## config.mk

```make
export PLATFORM = ihp-sg13g2
export DESIGN_NAME = dma_bus_arbiter_flat
export DESIGN_NICKNAME = d
export VERILOG_FILES = /design/src/rtl/dma_bus_arbiter_if.sv /design/src/rtl/dma_bus_arbiter.sv /design/src/flat_wrapper.sv
export SDC_FILE = /design/constraint.sdc
export NUM_CORES = 1
export LEC_CHECK = 0
export ABC_AREA = 1
export BUFFER_PORTS_ARGS = -buffer_cell sg13g2_buf_1
export CORE_MARGIN = 20
export CORE_UTILIZATION = 30
export CTS_CLUSTER_DIAMETER = 30
export DETAILED_ROUTE_END_ITERATION = 12
export PLACE_DENSITY = 0.48
export SLEW_MARGIN = 20
export SYNTH_ARGS = -nofsm -noshare
export SYNTH_HDL_FRONTEND = slang
export SYNTH_SLANG_ARGS = --single-unit
```

## constraint.sdc

```tcl
create_clock -name CLKCPU -period 0.8 [get_ports CLKCPU]
set_input_delay 0.16 -clock CLKCPU [delete_from_list [all_inputs] [get_ports CLKCPU]]
set_output_delay 0.16 -clock CLKCPU [all_outputs]
set_load 0.05 [all_outputs]
```

## src/rtl/dma_bus_arbiter_if.sv

```systemverilog
// Bus-ownership handshake between the Amiga-side DMA master, the 68030 and the arbiter.
// All strobes and grants are active low; BUSOWN and DMA_ACTIVE are active high.
interface dma_bus_arbiter_if;
  logic BR20;
  logic BGACK20;
  logic AS20;
  logic AS30;
  logic BG30;
  logic BR30;
  logic BGACK30;
  logic BG20;
  logic BUSOWN;
  logic DMA_ACTIVE;

  modport master (
    input  BR20, BGACK20, AS20, AS30, BG30,
    output BR30, BGACK30, BG20, BUSOWN, DMA_ACTIVE
  );

  modport slave (
    output BR20, BGACK20, AS20, AS30, BG30,
    input  BR30, BGACK30, BG20, BUSOWN, DMA_ACTIVE
  );
endinterface

```

## src/rtl/dma_bus_arbiter.sv

```systemverilog
// Hands the Amiga-side bus between the 68030 path and Amiga DMA masters (BR/BG/BGACK translation).
// Optional feature macro DMA_HOLDOFF_EN: stretches RELEASE to HOLDOFF_CYCLES cycles (minimum 1).
//
// state     | meaning
// S_IDLE    | 68030 side owns the bus, no request pending
// S_REQ     | DMA request seen, BR30 asserted, waiting for a quiet granted bus
// S_GRANT   | BG20 asserted, waiting for BGACK20 (bounded by GRANT_TIMEOUT)
// S_DMA     | DMA master holds the bus, BGACK30 asserted on its behalf
// S_RELEASE | handshake negated, bridge still tristated before returning to IDLE
module dma_bus_arbiter #(
  parameter int SYNC_STAGES    = 2,
  parameter int GRANT_TIMEOUT  = 31,
  parameter int HOLDOFF_CYCLES = 4
) (
  input logic         CLKCPU,
  input logic         RESET,
  dma_bus_arbiter_if.master bus
);

  if (SYNC_STAGES < 2) begin : g_bad_sync
    $error("dma_bus_arbiter: SYNC_STAGES must be at least 2");
  end
  if (HOLDOFF_CYCLES < 0) begin : g_bad_holdoff
    $error("dma_bus_arbiter: HOLDOFF_CYCLES must not be negative");
  end

  typedef enum logic [2:0] {
    S_IDLE,
    S_REQ,
    S_GRANT,
    S_DMA,
    S_RELEASE
  } state_t;

  localparam int CW = (GRANT_TIMEOUT < 1) ? 1 : $clog2(GRANT_TIMEOUT + 1);
  localparam logic [CW-1:0] GRANT_MAX  = CW'(GRANT_TIMEOUT);
  // grant_cnt holds GRANT cycles already spent, so the grant lasts GRANT_TIMEOUT cycles (at least one)
  localparam logic [CW-1:0] GRANT_LAST = CW'((GRANT_TIMEOUT < 1) ? 0 : GRANT_TIMEOUT - 1);

  state_t state;
  state_t state_nxt;

  logic [SYNC_STAGES-1:0] br20_sync;
  logic [SYNC_STAGES-1:0] bgack20_sync;
  logic [SYNC_STAGES-1:0] as20_sync;
  logic                   br20_s;
  logic                   bgack20_s;
  logic                   as20_s;

  logic [CW-1:0] grant_cnt;
  logic          grant_expired;
  logic          release_done;

  logic br30_q;
  logic bgack30_q;
  logic bg20_q;
  logic busown_q;
  logic dma_active_q;

  assign br20_s        = br20_sync[SYNC_STAGES-1];
  assign bgack20_s     = bgack20_sync[SYNC_STAGES-1];
  assign as20_s        = as20_sync[SYNC_STAGES-1];
  assign grant_expired = (grant_cnt >= GRANT_LAST);

`ifdef DMA_HOLDOFF_EN
  localparam int HOLD_LEN = (HOLDOFF_CYCLES < 1) ? 1 : HOLDOFF_CYCLES;
  localparam int HW       = (HOLD_LEN < 2) ? 1 : $clog2(HOLD_LEN);

  // Down-counter loaded on RELEASE entry; zero marks the last dwell cycle.
  logic [HW-1:0] hold_cnt;

  assign release_done = (hold_cnt == '0);

  always_ff @(posedge CLKCPU or negedge RESET) begin
    if (!RESET) begin
      hold_cnt <= '0;
    end else if (state_nxt == S_RELEASE && state != S_RELEASE) begin
      hold_cnt <= HW'(HOLD_LEN - 1);
    end else if (state == S_RELEASE && hold_cnt != '0) begin
      hold_cnt <= hold_cnt - 1'b1;
    end
  end
`else
  assign release_done = 1'b1;
`endif

  always_comb begin
    state_nxt = state;
    case (state)
      S_IDLE: begin
        if (!br20_s) state_nxt = S_REQ;
      end
      S_REQ: begin
        if (br20_s)                               state_nxt = S_IDLE;
        else if (!bus.BG30 && bus.AS30 && as20_s) state_nxt = S_GRANT;
      end
      S_GRANT: begin
        if (!bgack20_s && as20_s) state_nxt = S_DMA;
        else if (br20_s)          state_nxt = S_RELEASE;
        else if (grant_expired)   state_nxt = S_RELEASE;
      end
      S_DMA: begin
        if (bgack20_s) state_nxt = S_RELEASE;
      end
      S_RELEASE: begin
        if (release_done) state_nxt = S_IDLE;
      end
      default: state_nxt = S_IDLE;
    endcase
  end

  // Outputs are decoded from the next state so they change on the same edge as the state.
  always_ff @(posedge CLKCPU or negedge RESET) begin
    if (!RESET) begin
      state        <= S_IDLE;
      br20_sync    <= '1;
      bgack20_sync <= '1;
      as20_sync    <= '1;
      grant_cnt    <= '0;
      br30_q       <= 1'b1;
      bgack30_q    <= 1'b1;
      bg20_q       <= 1'b1;
      busown_q     <= 1'b1;
      dma_active_q <= 1'b0;
    end else begin
      state        <= state_nxt;
      br20_sync    <= {br20_sync[SYNC_STAGES-2:0], bus.BR20};
      bgack20_sync <= {bgack20_sync[SYNC_STAGES-2:0], bus.BGACK20};
      as20_sync    <= {as20_sync[SYNC_STAGES-2:0], bus.AS20};

      if (state != S_GRANT)            grant_cnt <= '0;
      else if (grant_cnt != GRANT_MAX) grant_cnt <= grant_cnt + 1'b1;

      br30_q       <= 1'b1;
      bgack30_q    <= 1'b1;
      bg20_q       <= 1'b1;
      busown_q     <= 1'b1;
      dma_active_q <= 1'b0;
      case (state_nxt)
        S_REQ: begin
          br30_q <= 1'b0;
        end
        S_GRANT: begin
          br30_q   <= 1'b0;
          bg20_q   <= 1'b0;
          busown_q <= 1'b0;
        end
        S_DMA: begin
          bgack30_q    <= 1'b0;
          busown_q     <= 1'b0;
          dma_active_q <= 1'b1;
        end
        S_RELEASE: begin
          busown_q <= 1'b0;
        end
        default: ;
      endcase
    end
  end

  assign bus.BR30       = br30_q;
  assign bus.BGACK30    = bgack30_q;
  assign bus.BG20       = bg20_q;
  assign bus.BUSOWN     = busown_q;
  assign bus.DMA_ACTIVE = dma_active_q;

endmodule

```

## src/flat_wrapper.sv

```systemverilog
// flat-port wrapper written by rule: the top's interface ports become plain ports
module dma_bus_arbiter_flat 
#(
  parameter int SYNC_STAGES    = 2,
  parameter int GRANT_TIMEOUT  = 31,
  parameter int HOLDOFF_CYCLES = 4
)
  (CLKCPU, RESET, bus_BR20, bus_BGACK20, bus_AS20, bus_AS30, bus_BG30, bus_BR30, bus_BGACK30, bus_BG20, bus_BUSOWN, bus_DMA_ACTIVE);
  dma_bus_arbiter_if bus_i ();
  input logic CLKCPU;
  input logic RESET;
  input wire logic [$bits(bus_i.BR20)-1:0] bus_BR20;
  input wire logic [$bits(bus_i.BGACK20)-1:0] bus_BGACK20;
  input wire logic [$bits(bus_i.AS20)-1:0] bus_AS20;
  input wire logic [$bits(bus_i.AS30)-1:0] bus_AS30;
  input wire logic [$bits(bus_i.BG30)-1:0] bus_BG30;
  output wire logic [$bits(bus_i.BR30)-1:0] bus_BR30;
  output wire logic [$bits(bus_i.BGACK30)-1:0] bus_BGACK30;
  output wire logic [$bits(bus_i.BG20)-1:0] bus_BG20;
  output wire logic [$bits(bus_i.BUSOWN)-1:0] bus_BUSOWN;
  output wire logic [$bits(bus_i.DMA_ACTIVE)-1:0] bus_DMA_ACTIVE;
  assign bus_i.BR20 = bus_BR20;
  assign bus_i.BGACK20 = bus_BGACK20;
  assign bus_i.AS20 = bus_AS20;
  assign bus_i.AS30 = bus_AS30;
  assign bus_i.BG30 = bus_BG30;
  assign bus_BR30 = bus_i.BR30;
  assign bus_BGACK30 = bus_i.BGACK30;
  assign bus_BG20 = bus_i.BG20;
  assign bus_BUSOWN = bus_i.BUSOWN;
  assign bus_DMA_ACTIVE = bus_i.DMA_ACTIVE;
  dma_bus_arbiter #(.SYNC_STAGES(SYNC_STAGES), .GRANT_TIMEOUT(GRANT_TIMEOUT), .HOLDOFF_CYCLES(HOLDOFF_CYCLES)) u_core (.CLKCPU(CLKCPU), .RESET(RESET), .bus(bus_i));
endmodule
```

==> results of run 1 <==
==> cells by family after synthesis <==
| kind of cell | Yosys count | share of synthesized area, % |
|---|---|---|
| simple gates | 35 | 20.99 |
| buf+inv | 20 | 8.091 |
| flops | 19 | 64.85 |
| compound gates | 8 | 5.057 |
| xor+xnor | 1 | 1.011 |
==> layer usage <==
| layer | wire length [um] | track usage, % | vias to the layer above |
|---|---|---|---|
| Metal5 | 0 | 0 | - |
| Metal2 | 1288 | 7.480 | 238 |
| Metal1 | - | - | 331 |
| Metal4 | 14 | 0 | 0 |
| Metal3 | 836 | 3.986 | 2 |
==> state kept, by name, summed over array words and instances, names as in the netlist, 2 cells and up <==
register	flops
u_core.as20_sync	2
u_core.br20_sync	2
u_core.grant_cnt	5
u_core.bgack20_sync	2
u_core.state	3
==> repair_timing <==
item | in CTS | in global routing
setup buffers | 4 | 2
pin swaps | 4 | 4
resized for setup | 5 | 17
hold buffers | 0 | 0
endpoints found under the setup margin | 8 | 15
==> cell type report <==
class / count / area share [%]
timing repair buffer: 26 / 12.05
inverter: 20 / 7.003
clock buffer: 5 / 2.575
sequential: 19 / 53.45
multi-input combinational: 44 / 24.61
clock inverter: 1 / 0.3090
==> through the flow <==
step | instance area, sq um | hold WS, ns
final | 1762 | 0.07529
after global routing | 1762 | 0.05335
after floorplan | 1435 | 0.1836
after detailed placement | 1598 | 0.1853
after global placement | 1598 | 0.1846
after CTS | 1691 | 0.06322
==> power breakdown <==
part           switching, mW  internal, mW
Clock                  0.195         0.128
Sequential            0.0109          1.31
Combinational         0.0591        0.0352
Total                  0.265          1.47
==> worst max-delay path, cell delays in order (launching register included) <==
cell	delay (ns)
dfrbpq_2	0.22
inv_4	0.03
nor3_2	0.16
nor2b_2	0.16
nor2b_2	0.05
o21ai_1	0.08
==> cell usage in the layout, fill, tap and decap left out, drive strengths merged <==
cell	n
nand2	12
o21ai	5
a21oi	3
nand2b	3
nand3	7
dfrbpq	19
inv	21
nor2b	4
xnor2	1
nor3	2
buf	31
nor2	7
==> how the worst max path moves through the flow <==
| stage | endpoint | depth (start not counted) |
|---|---|---|
| floorplan | u_core.bus.BR30 | 5 |
| global placement | u_core.bus.BUSOWN | 7 |
| detailed placement | u_core.bus.BUSOWN | 7 |
| CTS | u_core.bus.BG20 | 6 |
| global route | u_core.bus.BUSOWN | 7 |
| finish | u_core.bus.BR30 | 5 |
==> impl_metrics.json, run 1 <==
{
  "syn_area_sq_mm": 0.001435,
  "ir_drop_v": 0.005603,
  "reg2reg_depth": 5,
  "grt_max_degree": 9,
  "synth.top_cell.area_share_pct": 64.85,
  "hold_class": "in -> reg",
  "numPortBuffers": 11,
  "area_delta_synth_final_pct": 22.76,
  "grt_pass1_vias": 611,
  "power.density_mw_per_mm2": 984.5,
  "skew_ns": 0.009607,
  "failed_checks": "negative setup slack",
  "final_max_slew_viol_count": 0,
  "r2r-end": "u_core.bus.BR30",
  "synth.distinct_cells": 16,
  "layoutNonFillerInstCount": 115,
  "cp.arrival_ns": 0.89,
  "synth.most_common_cell": "dfrbpq_1",
  "clockBufferDepth": 2,
  "post-dp-hpwl_um": 1541,
  "r2r-start": "u_core.state[1]",
  "nFillCells": 299,
  "fanout_violations": 0,
  "dieArea_sq_mm": 0.01192,
  "status": "finished with violations",
  "relSlewSlack_pct": 91.14,
  "multi_input_area_sq_um": 433.6,
  "overflow": 0,
  "tightest_slew_ns": 0.2221,
  "post_drt_wl_per_cell_um": 18.60,
  "drt_wl_total_um": 2139,
  "layout-drive-gt1-share_pct": 29.57,
  "syn_avg_cell_area_sq_um": 17.29,
  "setup_viol": 6,
  "start_util_pct": 32.54,
  "synthFlopType": "dfrbpq_1",
  "r2r_setup_slack_ns": -0.03,
  "min_to": "u_core.bgack20_sync[0]",
  "fp.dieH_um": 109.2,
  "vias": 571,
  "htreeDepth": 2,
  "firstDrtPassIters": 3,
  "drtIter0Drc": 21,
  "finish.utilization_pct": 39.94,
  "worstPathMaxFanout": 5,
  "gp_congestion": 0.4823,
  "yosysTopAreaCell": "dfrbpq_1",
  "cts_made_buffers": 5,
  "yosys_warnings": 1,
  "fin_total_pwr_mw": 1.734,
  "crit_path_end_kind": "register",
  "cp-start-kind": "register",
  "coreArea_sq_mm": 0.004411,
  "hold_start": "bus_BGACK20",
  "fmax_mhz": 1206,
  "clk_latency_ns": 0.19,
  "drc": 0,
  "dp.cells": 103,
  "hold_viol_final": 0,
  "grt_pass1_wl_um": 3441,
  "root_buffer": "buf_2",
  "fin_ws_ns": -0.02885,
  "leakage_nw": 168.2,
  "fin_nets": 123,
  "antenna_found_initial": 0,
  "ys_top_cells_by_area": "dfrbpq_1 65%, inv_1 6.8%, nand2_1 6.1%",
  "tns_ns": -0.06279,
  "fp.dieW_um": 109.2,
  "place_ws_ns": 0.005295,
  "cts_tree": "built",
  "num_rows": 17,
  "ant_nets": 0,
  "cts_sinks": 19,
  "drv_cap": 0,
  "min_period_ns": 0.8289,
  "grt_use_total_pct": 2.754,
  "whs_path_depth": 2,
  "required_ns": 0.86,
  "synth-seq-area-share_pct": 64.85,
  "netlist_instances": 83,
  "path_clk_slew_ns": 0.06,
  "rsz0062_at_grt": "true",
  "via_per_inst": 4.965,
  "seqCellArea_sq_um": 941.7,
  "taps": 0,
  "ys_ff_latch": 19,
  "diodes": 0,
  "ios": 12,
  "crit_start": "u_core.state[1]",
  "crit_type": "reg -> reg",
  "synth_commonest_cells": "19 x dfrbpq_1, 18 x inv_1, 12 x nand2_1",
  "layout_worst_path_cycle_share_pct": 103.6,
  "synth_nets": 90
}
Power figures use the tool's default switching activity.
==> run 2, diff against run 1 <==
ABC_AREA = unset   (was 1)
SETUP_SLACK_MARGIN = 0.05   (was unset)
==> run 2 against run 1 <==
Against the previous run:
- the run still ends with negative setup slack unresolved
- sequential cell count did not move
- first-iteration DRC count fell by 43%
- global-route usage fell by 0.13 points
- synthesized area fell by 5.8%
- non-clock buffer count rose by 3
- clock skew fell by 0.0050 ns
- critical endpoint unchanged
==> impl_metrics.json, run 2 <==
{
  "synthFlopType": "dfrbpq_1",
  "post-dp-hpwl_um": 1441,
  "fin_nets": 110,
  "ir_drop_v": 0.003702,
  "failed_checks": "negative setup slack",
  "antenna_found_initial": 0,
  "fin_ws_ns": -0.07200,
  "synth_compound_area_share_pct": 6.443,
  "synth_simple_gate_area_share_pct": 18.39,
  "power.density_mw_per_mm2": 1081,
  "swShare_pct": 15.38,
  "ys_ff_latch": 19,
  "crit_path_end_kind": "register",
  "cp.arrival_ns": 0.93,
  "cp-start-kind": "register",
  "combPwrFrac_pct": 6.5,
  "firstDrtPassIters": 4,
  "dieArea_sq_mm": 0.01148,
  "taps": 0,
  "cts_sinks": 19,
  "diodes": 0,
  "drt_wl_total_um": 1870,
  "tns_ns": -0.1682,
  "synth_xor_area_share_pct": 0,
  "synth_comb_area_leader": "simple AND/OR/NAND/NOR gates",
  "layoutNonFillerInstCount": 104,
  "p_sw_uw": 275.8,
  "synth.distinct_cells": 20,
  "required_ns": 0.86,
  "grt_pass1_vias": 572,
  "hold_buffers": 0,
  "crit_type": "reg -> reg",
  "hold_viol_final": 0,
  "min_period_ns": 0.8720,
  "synth.top_cell.area_share_pct": 68.86,
  "path_clk_slew_ns": 0.06,
  "synth-seq-area-share_pct": 68.86,
  "yosysTopAreaCell": "dfrbpq_1",
  "via_per_inst": 4.846,
  "drv_cap": 0,
  "grt_max_degree": 9,
  "syn_avg_cell_area_sq_um": 19.88,
  "status": "finished with violations",
  "r2r_setup_slack_ns": -0.07,
  "worstPathMaxFanout": 4,
  "fanout_violations": 0,
  "overflow": 0,
  "top_register": "u_core.grant_cnt",
  "synthMuxAreaShare_pct": 0,
  "relSlewSlack_pct": 94.32,
  "drc": 0,
  "cts_tree": "built",
  "yosys_warnings": 1,
  "fp.dieW_um": 107.1,
  "tightest_slew_ns": 0.1425,
  "hold_class": "in -> reg",
  "fp.dieH_um": 107.1,
  "vias": 504,
  "ys_top_cells_by_area": "dfrbpq_1 69%, inv_1 5.2%, a21oi_1 2.7%",
  "synth_nets": 75,
  "drtIter0Drc": 12,
  "top_regs": "u_core.grant_cnt: 5 flops, u_core.state: 3 flops",
  "grt_pass1_wl_um": 3146,
  "skew_ns": 0.004575,
  "post_drt_wl_per_cell_um": 17.98,
  "rsz0062_at_grt": "true",
  "ios": 12,
  "synth_commonest_cells": "19 x dfrbpq_1, 13 x inv_1",
  "numPortBuffers": 11,
  "grt_use_total_pct": 2.620,
  "largest_reg_flops": 5,
  "coreArea_sq_mm": 0.004287,
  "seq_power_share_pct": 74.2,
  "synth.most_common_cell": "dfrbpq_1",
  "num_rows": 17,
  "syn_area_sq_mm": 0.001352,
  "start_util_pct": 31.53,
  "fin_total_pwr_mw": 1.793,
  "p_clk_share_pct": 19.3,
  "setup_viol": 5,
  "clockBufferDepth": 2,
  "area_delta_synth_final_pct": 22.68,
  "final_cell_mix": "22 x buf_1, 16 x dfrbpq_1, 14 x buf_2",
  "clk_latency_ns": 0.19,
  "cts_made_buffers": 5,
  "netlist_instances": 68,
  "dp.cells": 91,
  "ant_nets": 0,
  "leakage_nw": 166.3,
  "gp_congestion": 0.4752,
  "layout-drive-gt1-share_pct": 23.08,
  "final_max_slew_viol_count": 0,
  "p_int_mw": 1.517,
  "root_buffer": "buf_2",
  "layout_worst_path_cycle_share_pct": 109.0,
  "htreeDepth": 2,
  "fmax_mhz": 1147,
  "final_common_cell": "buf_1"
}
==> run 2: cell types whose count changed after synthesis, sizes merged, moves of 2 or more <==
cell / previous run / this run
and2: 0 / 2
inv: 20 / 13
nand2: 12 / 2
nand3: 7 / 3
nor2: 7 / 5
nor2b: 4 / 1
nor3: 2 / 4
==> run 2: what timing repair did <==
item                       CTS  global route
pin swaps                    6             2
setup endpoints to repair   13            12
resized for setup           10             1
setup buffers                5             0
==> run 2: power groups by stage <==
stage | logic (mW) | clock network [mW] | registers [mW]
global route | 0.129 | 0.395 | 1.33
detailed placement | 0.106 | 0 | 1.35
floorplan | 0.0616 | 0 | 1.35
CTS | 0.118 | 0.361 | 1.33
finish | 0.117 | 0.346 | 1.33
global placement | 0.105 | 0 | 1.35
==> run 2: metal layers <==
| metal | vias to the layer above | GRT usage (%) | part of all wire (%) | routed length [um] |
|---|---|---|---|---|
| Metal5 | - | 0 | 0 | 0 |
| Metal4 | 0 | 0 | 0.16 | 3 |
| Metal3 | 2 | 3.690 | 37 | 687 |
| Metal2 | 198 | 7.265 | 63 | 1180 |
| Metal1 | 304 | - | - | - |
==> run 2: layout make-up <==
| type | instances | area (sq um) |
|---|---|---|
| flip-flops and latches | 19 | 936.2 |
| fillers | 285 | 2629 |
| multi-input cells | 35 | 357.4 |
| inverters | 13 | 72.58 |
| repair buffers | 29 | 226.8 |
| clock inverters | 1 | 5.443 |
| clock buffers | 7 | 59.88 |
==> run 2: stage by stage <==
stage / worst slack (ns) / instance area, sq um / hold WS [ns] / utilization (%)
2_1_floorplan: -0.04134 / 1357 / 0.1836 / -
3_3_place_gp: -0.04371 / 1520 / 0.1845 / 35.46
3_5_place_dp: -0.07017 / 1520 / 0.1845 / 35.46
4_1_cts: -0.06656 / 1657 / 0.06628 / 38.64
5_1_grt: -0.1477 / 1658 / 0.05619 / 38.68
6_report: -0.07200 / 1658 / 0.07446 / 38.68
==> run 2: final timing paths <==
path                                          end  depth (start not counted)           startpoint
min reg2reg                   u_core.br20_sync[1]                          0  u_core.br20_sync[0]
min                           u_core.br20_sync[0]                          2             bus_BR20
max reg2reg                       u_core.bus.BR30                          6      u_core.state[2]
max in group asynchronous         u_core.bus.BG20                          2                RESET
min in group asynchronous  u_core.bgack20_sync[0]                          1                RESET
max                               u_core.bus.BR30                          6      u_core.state[2]
==> run 2: kinds of logic (layout without fill, tap and decap cells) <==
group           after synthesis  in the layout
compound gates                9              9
flops                        19             19
buf+inv                      14             50
simple gates                 26             26
==> run 2: worst max-delay path, stage by stage (launching register included) <==
cell and delay, ns:
dfrbpq_1 0.18, nand2b_1 0.10, or2_1 0.14, nor3_2 0.08, a221oi_1 0.05, buf_2 0.12
o21ai_1 0.08
